## src/rtl/uart_rx_fifo.sv

```systemverilog
// UART receiver with 16x oversampling, majority-vote bit decisions and a
// first-word fall-through receive FIFO carrying per-entry parity/framing flags.
module uart_rx_fifo #(
  parameter int CLK_DIV   = 54,
  parameter int DATA_BITS = 8,
  parameter int PARITY    = 0,
  parameter int STOP_BITS = 1,
  parameter int FIFO_AW   = 4
) (
  input  logic               clk,
  input  logic               rst_n,
  input  logic               rxd_i,
  output logic [7:0]         dout_o,
  output logic               perr_o,
  output logic               ferr_o,
  output logic               valid_o,
  input  logic               ready_i,
  output logic               ovr_o,
  input  logic               ovr_clr_i,
  output logic [FIFO_AW:0]   count_o
);

  localparam int TW    = (CLK_DIV > 1) ? $clog2(CLK_DIV) : 1;
  localparam int DEPTH = 1 << FIFO_AW;
  localparam int EW    = DATA_BITS + 2;

  typedef enum logic [2:0] {IDLE, START, DATA, PAR, STOP} state_t;

  state_t                 state;
  logic                   rx_meta, rxs, rxs_prev;
  logic [TW-1:0]          tick_cnt;
  logic                   tick;
  logic                   start_edge;
  logic [3:0]             sub_cnt;
  logic [2:0]             bit_idx;
  logic                   stop_idx;
  logic [1:0]             samp;
  logic [DATA_BITS-1:0]   shreg;
  logic                   perr_q, ferr_q;
  logic                   maj, par_err, push;
  logic [EW-1:0]          push_word;

  logic [EW-1:0]          mem [DEPTH];
  logic [FIFO_AW:0]       wptr, rptr, count;
  logic                   full, pop, wr_en;
  logic [EW-1:0]          head;

  // rxs_prev trails the synchronized line so IDLE can spot a 1->0 transition
  always_ff @(posedge clk or negedge rst_n) begin
    if (!rst_n) begin
      rx_meta  <= 1'b1;
      rxs      <= 1'b1;
      rxs_prev <= 1'b1;
    end else begin
      rx_meta  <= rxd_i;
      rxs      <= rx_meta;
      rxs_prev <= rxs;
    end
  end

  assign start_edge = (state == IDLE) && rxs_prev && !rxs;
  assign tick       = (tick_cnt == TW'(CLK_DIV - 1));

  always_ff @(posedge clk or negedge rst_n) begin
    if (!rst_n)
      tick_cnt <= '0;
    else if (start_edge || tick)
      tick_cnt <= '0;
    else
      tick_cnt <= tick_cnt + 1'b1;
  end

  always_comb begin
    maj = (samp[0] & samp[1]) | (samp[0] & rxs) | (samp[1] & rxs);
    if (PARITY == 1)
      par_err = ~(^shreg ^ maj);
    else
      par_err = ^shreg ^ maj;
    push      = tick && (state == STOP) && (sub_cnt == 4'd9) &&
                (stop_idx == 1'(STOP_BITS - 1));
    push_word = {ferr_q | ~maj, perr_q, shreg};
  end

  // The last stop bit pushes at its vote point and drops straight to IDLE
  always_ff @(posedge clk or negedge rst_n) begin
    if (!rst_n) begin
      state    <= IDLE;
      sub_cnt  <= '0;
      bit_idx  <= '0;
      stop_idx <= 1'b0;
      samp     <= 2'b11;
      shreg    <= '0;
      perr_q   <= 1'b0;
      ferr_q   <= 1'b0;
    end else if (state == IDLE) begin
      if (start_edge) begin
        state   <= START;
        sub_cnt <= '0;
        perr_q  <= 1'b0;
        ferr_q  <= 1'b0;
      end
    end else if (tick) begin
      sub_cnt <= sub_cnt + 1'b1;
      if (sub_cnt == 4'd7) samp[0] <= rxs;
      if (sub_cnt == 4'd8) samp[1] <= rxs;
      case (state)
        START: begin
          if (sub_cnt == 4'd9 && maj) begin
            state <= IDLE;
          end else if (sub_cnt == 4'd15) begin
            state   <= DATA;
            bit_idx <= '0;
          end
        end
        DATA: begin
          if (sub_cnt == 4'd9) begin
            shreg <= {maj, shreg[DATA_BITS-1:1]};
          end else if (sub_cnt == 4'd15) begin
            if (bit_idx == 3'(DATA_BITS - 1)) begin
              state    <= (PARITY != 0) ? PAR : STOP;
              stop_idx <= 1'b0;
            end else begin
              bit_idx <= bit_idx + 1'b1;
            end
          end
        end
        PAR: begin
          if (sub_cnt == 4'd9) begin
            perr_q <= par_err;
          end else if (sub_cnt == 4'd15) begin
            state    <= STOP;
            stop_idx <= 1'b0;
          end
        end
        STOP: begin
          if (sub_cnt == 4'd9) begin
            if (push) state <= IDLE;
            else      ferr_q <= ferr_q | ~maj;
          end else if (sub_cnt == 4'd15) begin
            stop_idx <= stop_idx + 1'b1;
          end
        end
        default: state <= IDLE;
      endcase
    end
  end

  // Full is the count MSB since occupancy never exceeds DEPTH
  assign count   = wptr - rptr;
  assign full    = count[FIFO_AW];
  assign valid_o = (count != '0);
  assign pop     = valid_o && ready_i;
  assign wr_en   = push && (!full || pop);
  assign count_o = count;
  assign head    = mem[rptr[FIFO_AW-1:0]];

  always_ff @(posedge clk) begin
    if (wr_en) mem[wptr[FIFO_AW-1:0]] <= push_word;
  end

  always_ff @(posedge clk or negedge rst_n) begin
    if (!rst_n) begin
      wptr  <= '0;
      rptr  <= '0;
      ovr_o <= 1'b0;
    end else begin
      if (wr_en) wptr <= wptr + 1'b1;
      if (pop)   rptr <= rptr + 1'b1;
      if (push && full && !pop)
        ovr_o <= 1'b1;
      else if (ovr_clr_i)
        ovr_o <= 1'b0;
    end
  end

  always_comb begin
    dout_o = '0;
    perr_o = 1'b0;
    ferr_o = 1'b0;
    if (valid_o) begin
      dout_o[DATA_BITS-1:0] = head[DATA_BITS-1:0];
      perr_o                = head[DATA_BITS];
      ferr_o                = head[DATA_BITS+1];
    end
  end

endmodule
```

## config.mk

```make
export PLATFORM = asap7
export DESIGN_NAME = uart_rx_fifo
export DESIGN_NICKNAME = d
export VERILOG_FILES = /design/src/rtl/uart_rx_fifo.sv
export SDC_FILE = /design/constraint.sdc
export NUM_CORES = 1
export LEC_CHECK = 0
export BUFFER_PORTS_ARGS = -buffer_cell BUFx2_ASAP7_75t_R
export CAP_MARGIN = 30
export CORE_UTILIZATION = 40
export CORNER = BC
export DETAILED_ROUTE_END_ITERATION = 8
export GPL_ROUTABILITY_DRIVEN = 0
export GPL_TIMING_DRIVEN = 0
export PLACE_DENSITY_LB_ADDON = 0.12
export SLEW_MARGIN = 20
export SYNTH_ARGS = -nofsm -noshare
export SYNTH_HDL_FRONTEND = slang
export SYNTH_SLANG_ARGS = --single-unit
```

## constraint.sdc

```tcl
# times in ps, capacitances in fF
create_clock -name clk -period 595 [get_ports clk]
set_input_delay 178.5 -clock clk [delete_from_list [all_inputs] [get_ports clk]]
set_output_delay 178.5 -clock clk [all_outputs]
set_load 0.5 [all_outputs]
```

## asap7_excerpts/config.mk

```make
# Excerpt of asap7/config.mk
# The design's config.mk overrides what is set with ?=.
export DONT_USE_CELLS          = *x1p*_ASAP7* *xp*_ASAP7*
export DONT_USE_CELLS          += SDF* ICG*
export MIN_ROUTING_LAYER       ?= M2
export MIN_CLK_ROUTING_LAYER   ?= M4
export MAX_ROUTING_LAYER       ?= M7
```

## asap7_excerpts/tech.lef

```lef
# Excerpt of asap7/lef/asap7_tech_1x_201209.lef
LAYER M1
  TYPE ROUTING ;
  DIRECTION VERTICAL ;
  PITCH 0.036 ;
  WIDTH 0.018 ;
END M1
LAYER M2
  TYPE ROUTING ;
  DIRECTION HORIZONTAL ;
  WIDTH 0.018 ;
  PITCH 0.045 0.036 ;
END M2
LAYER M3
  TYPE ROUTING ;
  DIRECTION VERTICAL ;
  PITCH 0.036 ;
  WIDTH 0.018 ;
END M3
LAYER M4
  TYPE ROUTING ;
  DIRECTION HORIZONTAL ;
  PITCH 0.048 ;
  WIDTH 0.024 ;
END M4
LAYER M5
  TYPE ROUTING ;
  DIRECTION VERTICAL ;
  PITCH 0.048 ;
  WIDTH 0.024 ;
END M5
LAYER M6
  TYPE ROUTING ;
  DIRECTION HORIZONTAL ;
  PITCH 0.064 ;
  WIDTH 0.032 ;
END M6
LAYER M7
  TYPE ROUTING ;
  DIRECTION VERTICAL ;
  PITCH 0.064 ;
  WIDTH 0.032 ;
  TYPE ROUTING ;
  DIRECTION VERTICAL ;
END M7
# Excerpt of asap7/lef/asap7sc7p5t_28_R_1x_220121a.lef
SITE asap7sc7p5t
  CLASS CORE ;
  SIZE 0.054 BY 0.270 ;
END asap7sc7p5t
```

## asap7_excerpts/setRC.tcl

```tcl
# Excerpt of asap7/setRC.tcl
# Resistance in kohm and capacitance in fF, per um of wire. Final timing uses extracted values instead.
set_layer_rc -layer M2 -resistance 4.62311E-02 -capacitance 1.84542E-01
set_layer_rc -layer M3 -resistance 3.63251E-02 -capacitance 1.53955E-01
set_layer_rc -layer M4 -resistance 2.03083E-02 -capacitance 1.89434E-01
set_layer_rc -layer M5 -resistance 1.93005E-02 -capacitance 1.71593E-01
set_layer_rc -layer M6 -resistance 1.18619E-02 -capacitance 1.76146E-01
set_layer_rc -layer M7 -resistance 1.25311E-02 -capacitance 1.47030E-01
set_wire_rc -signal -resistance 3.23151E-02 -capacitance 1.73323E-01
set_wire_rc -clock -resistance 5.13971E-02 -capacitance 1.44549E-01
```

## asap7_excerpts/cells.lib

```liberty
/* Excerpt of the cell library that the flow read, with its values unchanged. Cells: for some kinds
   of gate, the type with the most instances after synthesis (run 1). Some cells of the worst setup
   path after synthesis (run 1) are included. Delay tables are given for some arcs of that path.
   Further tables are examples, with their first few index points only. All files have the units and
   conditions of the first. Other cells, attributes and tables are omitted. */
/* asap7/lib/NLDM/asap7sc7p5t_AO_RVT_FF_nldm_211120.lib.gz */
library (asap7sc7p5t_AO_RVT_FF_nldm_211120) {
  delay_model : table_lookup;
  capacitive_load_unit (1,ff);
  leakage_power_unit : "1pW";
  time_unit : "1ps";
  voltage_unit : "1V";
  input_threshold_pct_fall : 50;
  input_threshold_pct_rise : 50;
  nom_temperature : 0;
  nom_voltage : 0.77;
  output_threshold_pct_fall : 50;
  output_threshold_pct_rise : 50;
  slew_lower_threshold_pct_fall : 10;
  slew_lower_threshold_pct_rise : 10;
  slew_upper_threshold_pct_fall : 90;
  slew_upper_threshold_pct_rise : 90;
  operating_conditions (PVT_0P77V_0C) {
    process : 1;
    temperature : 0;
    voltage : 0.77;
  }
  cell (AOI21x1_ASAP7_75t_R) {
    area : 0.11664;
    leakage_power () {
      value : 80.7926;
    }
    pin (Y) {
      direction : output;
      function : "(!A1 * !B) + (!A2 * !B)";
    }
    pin (A1) {
      direction : input;
      capacitance : 1.23979;
    }
    pin (A2) {
      direction : input;
      capacitance : 1.08977;
    }
    pin (B) {
      direction : input;
      capacitance : 1.24162;
    }
  }
}
/* asap7/lib/NLDM/asap7sc7p5t_SIMPLE_RVT_FF_nldm_211120.lib.gz */
library (asap7sc7p5t_SIMPLE_RVT_FF_nldm_250407) {
  lu_table_template (delay_template_7x7) {
    variable_1 : input_net_transition;
    variable_2 : total_output_net_capacitance;
  }
  cell (AND2x2_ASAP7_75t_R) {
    area : 0.08748;
    cell_leakage_power : 91.3895;
    leakage_power () {
      value : 91.3895;
    }
    pin (Y) {
      direction : output;
      function : "(A * B)";
    }
    pin (A) {
      direction : input;
      capacitance : 0.565527;
    }
    pin (B) {
      direction : input;
      capacitance : 0.577011;
    }
  }
  cell (NAND2x1_ASAP7_75t_R) {
    area : 0.08748;
    cell_leakage_power : 73.0228;
    leakage_power () {
      value : 73.0228;
    }
    pin (Y) {
      direction : output;
      function : "(!A) + (!B)";
    }
    pin (A) {
      direction : input;
      capacitance : 1.07898;
    }
    pin (B) {
      direction : input;
      capacitance : 1.08055;
    }
  }
  cell (OR3x1_ASAP7_75t_R) {
    area : 0.08748;
    pin (Y) {
      direction : output;
      function : "(A) + (B) + (C)";
      timing () {
        related_pin : "C";
        timing_sense : positive_unate;
        timing_type : combinational;
        cell_fall (delay_template_7x7) {
          index_1 ("5, 10, 20, 40, 80, 160, 320");
          index_2 ("0.72, 1.44, 2.88, 5.76, 11.52, 23.04, 46.08");
          values ( \
            "19.7481, 22.3152, 26.5745, 33.9556, 47.627, 74.3527, 127.546", \
            "20.6325, 23.1986, 27.4568, 34.8433, 48.5186, 75.2448, 128.466", \
            "22.3352, 24.8895, 29.1497, 36.5426, 50.231, 76.9363, 130.167", \
            "24.8863, 27.5249, 31.9081, 39.4055, 53.1461, 79.8719, 133.097", \
            "28.8688, 31.6153, 36.1276, 43.787, 57.6517, 84.5071, 137.781", \
            "35.5537, 38.5003, 43.2339, 51.0964, 65.1403, 92.0723, 145.468", \
            "46.9844, 50.262, 55.4162, 63.687, 78.1133, 105.19, 158.615" \
          );
        }
      }
    }
    pin (A) {
      direction : input;
      capacitance : 0.653695;
    }
    pin (B) {
      direction : input;
      capacitance : 0.613187;
    }
    pin (C) {
      direction : input;
      capacitance : 0.646268;
    }
  }
  cell (XNOR2x2_ASAP7_75t_R) {
    area : 0.16038;
    pin (Y) {
      direction : output;
      function : "(A * B) + (!A * !B)";
      timing () {
        related_pin : "B";
        timing_sense : non_unate;
        timing_type : combinational;
        cell_rise (delay_template_7x7) {
          index_1 ("5, 10, 20, 40, 80, 160, 320");
          index_2 ("1.44, 2.88, 5.76, 11.52, 23.04, 46.08, 92.16");
          values ( \
            "20.2804, 22.5535, 26.6155, 34.3538, 49.5949, 79.9903, 140.713", \
            "21.748, 24.0141, 28.081, 35.8203, 51.0566, 81.4498, 142.173", \
            "24.3823, 26.647, 30.717, 38.4573, 53.7024, 84.1071, 144.818", \
            "27.984, 30.251, 34.3231, 42.0639, 57.2969, 87.6904, 148.423", \
            "33.1852, 35.4639, 39.5367, 47.2814, 62.5536, 92.9038, 153.617", \
            "40.6356, 42.9341, 47.0218, 54.7773, 70.0252, 100.459, 161.107", \
            "51.6216, 53.9281, 58.0407, 65.8239, 81.1063, 111.496, 172.279" \
          );
        }
      }
    }
    pin (A) {
      direction : input;
      capacitance : 1.08224;
    }
    pin (B) {
      direction : input;
      capacitance : 1.01434;
    }
  }
}
/* asap7/lib/NLDM/asap7sc7p5t_SEQ_RVT_FF_nldm_220123.lib */
library (asap7sc7p5t_SEQ_RVT_FF_nldm_220123) {
  lu_table_template (delay_template_7x7) {
    variable_1 : input_net_transition;
    variable_2 : total_output_net_capacitance;
  }
  power_lut_template (passive_power_template_7x1) {
    variable_1 : input_transition_time;
  }
  cell (DFFASRHQNx1_ASAP7_75t_R) {
    area : 0.37908;
    pin (QN) {
      direction : output;
      function : "IQN";
      timing () {
        related_pin : "CLK";
        timing_sense : non_unate;
        timing_type : rising_edge;
        cell_rise (delay_template_7x7) {
          index_1 ("5, 10, 20, 40, 80, 160, 320");
          index_2 ("0.72, 1.44, 2.88, 5.76, 11.52, 23.04, 46.08");
          values ( \
            "36.9439, 40.4758, 46.3054, 55.9834, 72.4464, 103.23, 163.707", \
            "38.459, 42.001, 47.8334, 57.5094, 74.0094, 104.727, 165.441", \
            "41.1668, 44.7092, 50.5411, 60.2201, 76.7139, 107.432, 168.159", \
            "45.1073, 48.6359, 54.4694, 64.1477, 80.6348, 111.372, 172.001", \
            "50.24, 53.786, 59.6159, 69.2883, 85.7843, 116.456, 177.253", \
            "56.9003, 60.432, 66.263, 75.9417, 92.3965, 123.158, 183.723", \
            "64.9872, 68.507, 74.3301, 83.9773, 100.474, 131.281, 191.669" \
          );
        }
      }
    }
    pin (CLK) {
      direction : input;
      capacitance : 0.503152;
    }
    pin (D) {
      direction : input;
      capacitance : 0.623429;
    }
    pin (RESETN) {
      direction : input;
      capacitance : 0.802909;
    }
    pin (SETN) {
      direction : input;
      capacitance : 1.16446;
    }
    ff (IQN,IQNN) {
      clear : "!SETN";
      clocked_on : "CLK";
      next_state : "!D";
      preset : "!RESETN";
    }
  }
  cell (DFFHQNx1_ASAP7_75t_R) {
    area : 0.2916;
    leakage_power () {
      value : 150.698;
    }
    pin (QN) {
      direction : output;
      function : "IQN";
    }
    pin (CLK) {
      direction : input;
      capacitance : 0.52201;
      internal_power () {
        when : "(!D * !QN)";
        fall_power (passive_power_template_7x1) {
          index_1 ("5, 10");
          values ( \
            "0.729938, 0.724046" \
          );
        }
      }
    }
    pin (D) {
      direction : input;
      capacitance : 0.62135;
    }
    ff (IQN,IQNN) {
      clocked_on : "CLK";
      next_state : "!D";
    }
  }
}
```

## The excerpt's cells in the synthesized netlist (run 1)

Cells by type:

| cell type | count | area (um^2) |
|---|---|---|
| DFFHQNx1 | 160 | 46.656 |
| AOI21x1 | 158 | 18.429 |
| AND2x2 | 154 | 13.472 |
| NAND2x1 | 111 | 9.710 |
| OR3x1 | 50 | 4.374 |
| DFFASRHQNx1 | 43 | 16.300 |
| XNOR2x2 | 17 | 2.726 |
| other types (28) | 480 | 41.684 |
| all cells | 1173 | 153.352 |

## Cell delays on the worst setup path before layout (run 1)

No wires, ideal clock.

| launch | value |
|---|---|
| path type | flip-flop to output port |
| launch clock arrival | 0.0 ps |

Arc by arc:

| cell type | arc | edges | input slew (ps) | output load (fF) | cell delay (ps) |
|---|---|---|---|---|---|
| DFFASRHQNx1 | CLK -> QN | rise -> rise | 0.0 | 0.58 | 34.7 |
| BUFx2 | A -> Y | rise -> rise | 12.5 | 6.22 | 22.1 |
| INVx1 | A -> Y | rise -> fall | 21.4 | 2.77 | 14.3 |
| BUFx2 | A -> Y | fall -> fall | 18.1 | 5.68 | 23.5 |
| AND2x2 | A -> Y | fall -> fall | 17.2 | 1.65 | 19.2 |
| FAx1 | CI -> CON | fall -> rise | 8.0 | 3.41 | 28.6 |
| FAx1 | CI -> CON | rise -> fall | 54.8 | 0.92 | 22.4 |
| XNOR2x2 | B -> Y | fall -> rise | 29.7 | 1.01 | 25.5 |
| XNOR2x2 | B -> Y | rise -> fall | 8.3 | 1.11 | 24.8 |
| OR4x1 | C -> Y | fall -> fall | 7.8 | 0.65 | 25.2 |
| OR3x1 | C -> Y | fall -> fall | 9.8 | 4.88 | 32.5 |
| BUFx2 | A -> Y | fall -> fall | 28.6 | 6.16 | 26.8 |
| OA21x2 | B -> Y | fall -> fall | 18.7 | 0.50 | 15.4 |

| end of the path | value |
|---|---|
| arrival | 315.0 ps |
| required time | 416.5 ps |
| path slack | 101.5 ps |

==> impl_metrics.py, run 1 <==
metrics = {
    "worst_setup_path": {
        "cp_top_family": "buffers and inverters",
        "worst_path_max_delay_cell": "DFFASRHQNx1",
        "slowest_delay_ps": 42,
        "rr_worst_depth": 15,
        "cp_max_fo": 10,
        "required_ps": 417,
        "path_class": "register to primary output",
        "critPathCaptureType": "primary output",
        "crit_chain": "BUFx6f, INVx3, BUFx4f, AND2x2, FAx1, FAx1, XNOR2x2, XNOR2x2, OR4x1, OR3x2, BUFx6f, OA21x2, BUFx2",
        "r2r-end": "mem[9][6]$_DFFE_PP_",
        "path_buf_inv": 5,
        "r2r_slack_ps": 226,
        "r2r_start": "rptr[0]$_DFFE_PN0P_",
        "worstPathArrival_ps": 400,
        "start_kind": "register",
    },
    "placement": {
        "portBuffers": 21,
        "place_area_um2": 161,
        "dp_cells": 1380,
        "hpwl_mm": 2.79,
    },
    "die": {
        "fp.dieH_um": 21.6,
        "die_w_um": 21.6,
        "boundaryPins": 22,
        "rows": 72,
        "core-area_um2": 380,
        "start_util": 0.404,
        "die_area_um2": 466,
    },
    "min_path": {
        "hold_depth": 1,
        "holdPathEnd": "rxs$_DFF_PN1_",
        "hold_path_class": "register to register",
        "worstHoldStart": "rx_meta$_DFF_PN1_",
    },
    "grt": {
        "grtUsagem2": 0.261,
        "overflow": 0,
        "grt_start_max_net_pins": 44,
        "grt_pass1_wl_mm": 5.79,
        "grtUsagem3": 0.209,
        "track_usage": 0.104,
        "grt.m4_usage": 0.0226,
        "grt_pass1_vias": 9606,
        "grt.busiest_layer": "M2",
    },
    "sta": {
        "tightest_slew_ps": 180,
        "layout_worst_path_cycle_share": 0.972,
        "hold_viol": 0,
        "setup_viol": 0,
        "slew_headroom": 0.436,
        "period_minus_slack_ps": 578,
        "skew_ps": 5.68,
        "fin_tns_setup_ps": 0,
        "fmax_mhz": 1730,
        "slew_violations": 0,
        "rsz0062_at_grt": "false",
    },
    "route": {
        "dr.pass1.iters": 4,
        "ant_nets": 0,
        "avgRoutedWirePerCell_um": 2.81,
        "vias": 11100,
        "wl_m4_um": 318,
        "viasPerCell": 7.74,
        "wirelength_mm": 4.02,
        "drcViolationCount": 0,
        "drt_iter0_drc": 235,
        "m2_length_mm": 1.73,
        "wl_m3_mm": 1.91,
    },
    "run_status": {
        "run_status": "complete, no violations",
    },
    "cells_and_area": {
        "diodes": 0,
        "fin_nets": 1275,
        "drive_gt1_frac": 0.372,
        "fin_cells": 1431,
        "syn2layout_area_growth_pct": 9.49,
        "fin_area_um2": 168,
    },
    "yosys": {
        "ys_warn_count": 1,
        "ys.flop_type": "DFFHQNx1",
        "ys_ff_latch": 203,
        "synth.distinct_cells": 35,
        "synth-async-reset-ratio": 0.212,
        "synth.area.top_cells": "DFFHQNx1 30%, AOI21x1 12%, DFFASRHQNx1 11%",
        "syn_inst": 1173,
        "avgSynthCellArea_um2": 0.131,
        "syn-cell-area_um2": 153,
        "synth_common_cells": "160 x DFFHQNx1, 158 x AOI21x1, 154 x AND2x2",
        "yosysTopAreaCell": "DFFHQNx1",
        "yosysTopAreaCellShare": 0.304,
        "ys_seq_area_frac": 0.411,
        "synth_most_common_cell": "DFFHQNx1",
    },
    "clock_network": {
        "cts.sinks": 203,
        "holdBufCountCts": 0,
        "cts_tree": "built",
        "clkLatencyLatePin_ps": 74,
        "clk_pin_slew_ps": 11,
        "clockRootBuffer": "BUFx4",
        "cts_buffers": 26,
        "htreeDepth": 1,
        "ctsLongestPathBuffers": 3,
    },
    "flow_run": {
        "cap_violations": 0,
    },
    "pwr": {
        "p_per_area_nw_per_um2": 10300,
        "p_leak_nw": 113,
        "vdd_ir_drop_max_mv": 2.63,
        "power.total_mw": 1.74,
    },
}
## registers in the layout (all words and copies together), names as in the netlist
name / count
rptr: 5
bit_idx: 3
rxs_prev: 1
mem: 160
wptr: 5
ovr_o: 1
sub_cnt: 4
tick_cnt: 6
state: 3
perr_q: 1
ferr_q: 1
stop_idx: 1
shreg: 8
rxs: 1
rx_meta: 1
samp: 2
## power by group
group	switching, mW	internal [mW]	leakage [nW]
registers	0.0243	0.516	25.1
clock network	0.193	0.259	5.23
logic	0.388	0.357	82.3
total	0.605	1.13	113
## what timing repair did
| item | CTS | global route |
|---|---|---|
| gates resized for setup | 6 | 5 |
| setup endpoints to repair | 11 | 10 |
| pin swaps | 2 | 2 |
| setup buffers | 3 | 1 |
## layer usage
| layer | vias to the layer above | part of all wire |
|---|---|---|
| M1 | 4067 | - |
| M2 | 6416 | 0.43 |
| M3 | 543 | 0.47 |
| M4 | 49 | 0.079 |
| M5 | 0 | 0.014 |
| M6 | 0 | 0 |
| M7 | - | 0 |
## cells by family (layout without fill, tap and decap cells)
family / count (synthesis) / after routing / synth area share
AOI/OAI and AO/OA: 296 / 296 / 0.221
xor gates and xnor gates: 24 / 24 / 0.0251
adders and majority gates: 5 / 5 / 0.00523
buffers and inverters: 209 / 281 / 0.0825
DFF: 203 / 203 / 0.411
other: 1 / 43 / 0.000285
and+or+nand+nor: 435 / 435 / 0.255
## cell usage in the layout (no fill, tap or decap), types with 3 or more instances in the layout
cell type    synthesis  final
OR2x2                8      8
TIEHIx1              1     43
OR5x1               16     16
AND2x2             154    154
BUFx2               69     98
AND4x1              15     15
BUFx4f               1      7
DFFASRHQNx1         43     43
OA21x2              31     31
DFFHQNx1           160    160
XNOR2x2             17     17
AND3x1              55     55
MAJx2                3      3
NAND2x1            111    111
OA211x2             83     83
AO32x1               5      5
AO21x1              11     11
BUFx4                2      6
AOI21x1            158    158
BUFx6f               2      4
NOR2x1              14     14
OR4x1                4      4
INVx1              109    108
XOR2x2               7      7
BUFx8                0     24
BUFx3               25     31
AND5x1               3      3
OAI21x1              6      6
OR3x1               50     49
## metrics by stage
stage	worst slack (ps)	hold WS, ps	util
final	16.8	32.4	0.442
after global routing	1.83	34.1	0.442
after CTS	6.20	33.1	0.441
after detailed placement	29.4	32.1	0.423
after global placement	30.3	31.6	0.423
after floorplan	102	30.8	-
## area by class of cell
| type | count | area, um^2 |
|---|---|---|
| Fill cell | 1944 | 212 |
| Multi-Input combinational cell | 760 | 77.7 |
| Sequential cell | 203 | 63.0 |
| Buffer | 99 | 8.02 |
| Clock buffer | 47 | 6.40 |
| Inverter | 110 | 4.86 |
| Tap cell | 144 | 4.20 |
| Timing Repair Buffer | 25 | 1.88 |
| Tie cell | 43 | 1.88 |
## worst reg2reg max path, stage by stage, from the launching register on
cell	delay (ps)
DFFASRHQNx1	42
BUFx6f	18
INVx3	14
BUFx4f	21
AND2x2	27
FAx1	26
BUFx3	20
BUFx3	13
INVx1	6
MAJx2	19
AO32x1	31
BUFx3	26
OR5x1	38
BUFx3	24
AND2x2	24
AOI21x1	8
## how the worst max path moves through the flow
stage / from / to / slack, ps / depth (start not counted)
3_3_place_gp: rptr[0]$_DFFE_PN0P_ / dout_o[2] / 30 / 13
5_1_grt: rptr[0]$_DFFE_PN0P_ / dout_o[2] / 2 / 13
3_5_place_dp: rptr[0]$_DFFE_PN0P_ / dout_o[2] / 29 / 13
6_report: rptr[0]$_DFFE_PN0P_ / dout_o[2] / 17 / 13
2_1_floorplan: rptr[0]$_DFFE_PN0P_ / dout_o[0] / 102 / 12
4_1_cts: rptr[0]$_DFFE_PN0P_ / dout_o[2] / 6 / 13
No activity file was read; power rests on OpenSTA's default activity.
==> inputs of run 2 (changes only) <==
Settings changed: ABC_AREA from default to 1, CTS_BUF_LIST from default to BUFx8_ASAP7_75t_R.
==> run 2 against run 1 <==
Against the previous run:
- core utilization is 0.43 points lower
- clock power rose by 6.2%
- design area grew 20%
- synthesized area increased by 21%
- synthesized cell count is 24% higher
- maximum frequency is 0.49% higher
- sequential power barely moved
- flip-flop and latch count unchanged
- die area rose by 19%
- largest power group unchanged
==> impl_metrics.py, run 2 <==
metrics = {
    "cells_and_area": {
        "drive_gt1_frac": 0.160,
        "layout_common_cells": "244 x INVx1, 217 x NAND2x1, 194 x OAI21x1",
        "syn2layout_area_growth_pct": 8.03,
        "diodes": 0,
        "fin_nets": 1550,
        "fin_cells": 1719,
        "seq_area_um2": 63.0,
        "largest_register_ffs": 160,
        "fill_cells": 2416,
        "final_common_cell": "INVx1",
        "multi_input_area_um2": 103,
    },
    "pwr": {
        "p_per_area_nw_per_um2": 8190,
        "p_leak_nw": 124,
        "power.total_mw": 1.65,
        "vdd_ir_drop_max_mv": 3.11,
    },
    "worst_setup_path": {
        "r2r_start": "rptr[1]$_DFFE_PN0P_",
        "cp_max_fo": 10,
        "start_kind": "register",
        "worst_path_max_delay_cell": "DFFASRHQNx1",
        "slowest_delay_ps": 58,
        "worstPathArrival_ps": 397,
        "crit_start": "rptr[1]$_DFFE_PN0P_",
        "required_ps": 417,
        "crit_chain": "INVx1, BUFx2, FAx1, BUFx3, NOR2x1, NOR2x1, AOI21x1, XOR2x2, NAND3x1, INVx3, AOI21x1, BUFx2",
        "critPathCaptureType": "primary output",
        "path_class": "register to primary output",
    },
    "grt": {
        "track_usage": 0.0989,
        "grt_start_max_net_pins": 44,
        "grt_pass1_vias": 11200,
        "grt_pass1_wl_mm": 6.78,
        "overflow": 0,
    },
    "die": {
        "die_area_um2": 556,
        "core-area_um2": 460,
        "die_w_um": 23.6,
        "boundaryPins": 22,
        "fp.dieH_um": 23.6,
        "start_util": 0.405,
        "rows": 79,
    },
    "sta": {
        "skew_ps": 3.90,
        "setup_viol": 0,
        "rsz0062_at_grt": "false",
        "period_minus_slack_ps": 575,
        "fmax_mhz": 1740,
        "slew_headroom": 0.493,
        "timing.hold.ws_ps": 31.3,
        "slew_violations": 0,
        "layout_worst_path_cycle_share": 0.967,
        "fin_tns_setup_ps": 0,
        "layout_setup_ws_ps": 19.6,
        "tightest_slew_ps": 162,
        "hold_viol": 0,
    },
    "clock_network": {
        "clkLatencyLatePin_ps": 64,
        "clockRootBuffer": "BUFx8",
        "htreeDepth": 1,
        "ctsLongestPathBuffers": 3,
        "holdBufCountCts": 0,
        "cts_buffers": 26,
        "cts_tree": "built",
        "cts.sinks": 203,
        "clk_pin_slew_ps": 12,
    },
    "route": {
        "wirelength_mm": 4.59,
        "vias": 12400,
        "drcViolationCount": 0,
        "ant_nets": 0,
        "avgRoutedWirePerCell_um": 2.67,
        "dr.pass1.iters": 4,
        "drt_iter0_drc": 186,
        "viasPerCell": 7.19,
    },
    "min_path": {
        "hold_path_class": "register to register",
        "worstHoldStart": "rx_meta$_DFF_PN1_",
    },
    "yosys": {
        "synth_most_common_cell": "INVx1",
        "synth.area.top_cells": "DFFHQNx1 25%, NAND3x1 15%, OAI21x1 12%",
        "synth-async-reset-ratio": 0.212,
        "syn-cell-area_um2": 186,
        "ys_seq_area_frac": 0.338,
        "avgSynthCellArea_um2": 0.128,
        "ys_warn_count": 1,
        "synth.distinct_cells": 37,
        "ys_ff_latch": 203,
        "ys.flop_type": "DFFHQNx1",
        "syn_inst": 1451,
        "yosysTopAreaCell": "DFFHQNx1",
        "yosysTopAreaCellShare": 0.251,
        "synth_common_cells": "235 x INVx1, 217 x NAND2x1, 194 x OAI21x1",
    },
    "placement": {
        "dp_cells": 1672,
        "portBuffers": 21,
        "hpwl_mm": 3.35,
        "dp_slack_ps": 80.0,
    },
    "run_status": {
        "run_status": "complete, no violations",
    },
    "flow_run": {
        "cap_violations": 0,
    },
}
==> run 2: cell types whose count changed after synthesis, sizes merged, moves of 14 or more <==
| cell | change |
|---|---|
| OAI21 | +188 |
| OA211 | -83 |
| AND3 | -42 |
| AOI21 | -116 |
| NAND2 | +108 |
| XNOR2 | -14 |
| OR5 | -16 |
| NAND3 | +167 |
| INV | +130 |
| OR3 | -51 |
| AO21 | +106 |
| NOR2 | +31 |
| AND2 | -138 |
==> run 2: worst paths after layout <==
kind / to / slack (ps) / cells after the start
worst max-delay path: dout_o[2] / 20 / 12
worst min-delay path: rxs$_DFF_PN1_ / 31 / 1
worst max register to register: mem[11][1]$_DFFE_PP_ / 222 / 14
worst min register to register: rxs$_DFF_PN1_ / 31 / 1
max in group asynchronous: samp[0]$_DFFE_PN1P_ / 383 / 1
min in group asynchronous: tick_cnt[2]$_DFF_PN0_ / 137 / 1
==> run 2: critical path: cells and delay by family (launching register included) <==
kind	cells	cell delay, ps
AO/OA/AOI/OAI	2	34
XOR/XNOR	1	27
adder cells (fa/ha/maj)	1	29
buffers and inverters	5	127
flip-flops	1	58
AND/OR/NAND/NOR	3	48
==> run 2: kinds of logic (layout without fill, tap and decap cells) <==
family,after synthesis,in the layout,synth area share
AND/OR/NAND/NOR,474,474,0.296
AO/OA/AOI/OAI,402,402,0.234
buffers and inverters,346,414,0.110
flip-flops,203,203,0.338
XOR/XNOR,22,22,0.0190
adder cells (fa/ha/maj),3,3,0.00290
other,1,43,0.000235
==> run 2: what timing repair did <==
action | in CTS | in global routing
setup buffers | 0 | 1
gates resized for setup | 0 | 1
hold endpoints to repair | 0 | 0
endpoints found under the setup margin | 0 | 10
==> run 2: per-stage QoR <==
| stage | cell area (um^2) | utilization |
|---|---|---|
| 2_1_floorplan | 188 | - |
| 3_3_place_gp | 194 | 0.422 |
| 3_5_place_dp | 194 | 0.422 |
| 4_1_cts | 201 | 0.437 |
| 5_1_grt | 201 | 0.438 |
| 6_report | 201 | 0.438 |
==> run 2: routing by layer <==
layer	vias to the layer above	global-route usage	routed length, um
M1	4774	-	-
M2	7029	0.252	1980
M3	502	0.193	2150
M4	49	0.0255	382
M5	0	0.0120	73
M6	0	0	0
M7	-	0	0
==> run 2: layout make-up <==
cell class                      instances  share of cell area
Buffer                                106              0.0492
Clock inverter                          9             0.00196
Inverter                              240              0.0526
Tie cell                               43             0.00935
Clock buffer                           37              0.0322
Timing Repair Buffer                   22             0.00805
Multi-Input combinational cell        901               0.511
Sequential cell                       203               0.313
Tap cell                              158              0.0229
==> run 2: report_power, final <==
| part | internal, mW | switching [mW] |
|---|---|---|
| Sequential | 0.517 | 0.0230 |
| Combinational | 0.256 | 0.372 |
| Clock | 0.282 | 0.198 |
| Total | 1.05 | 0.593 |
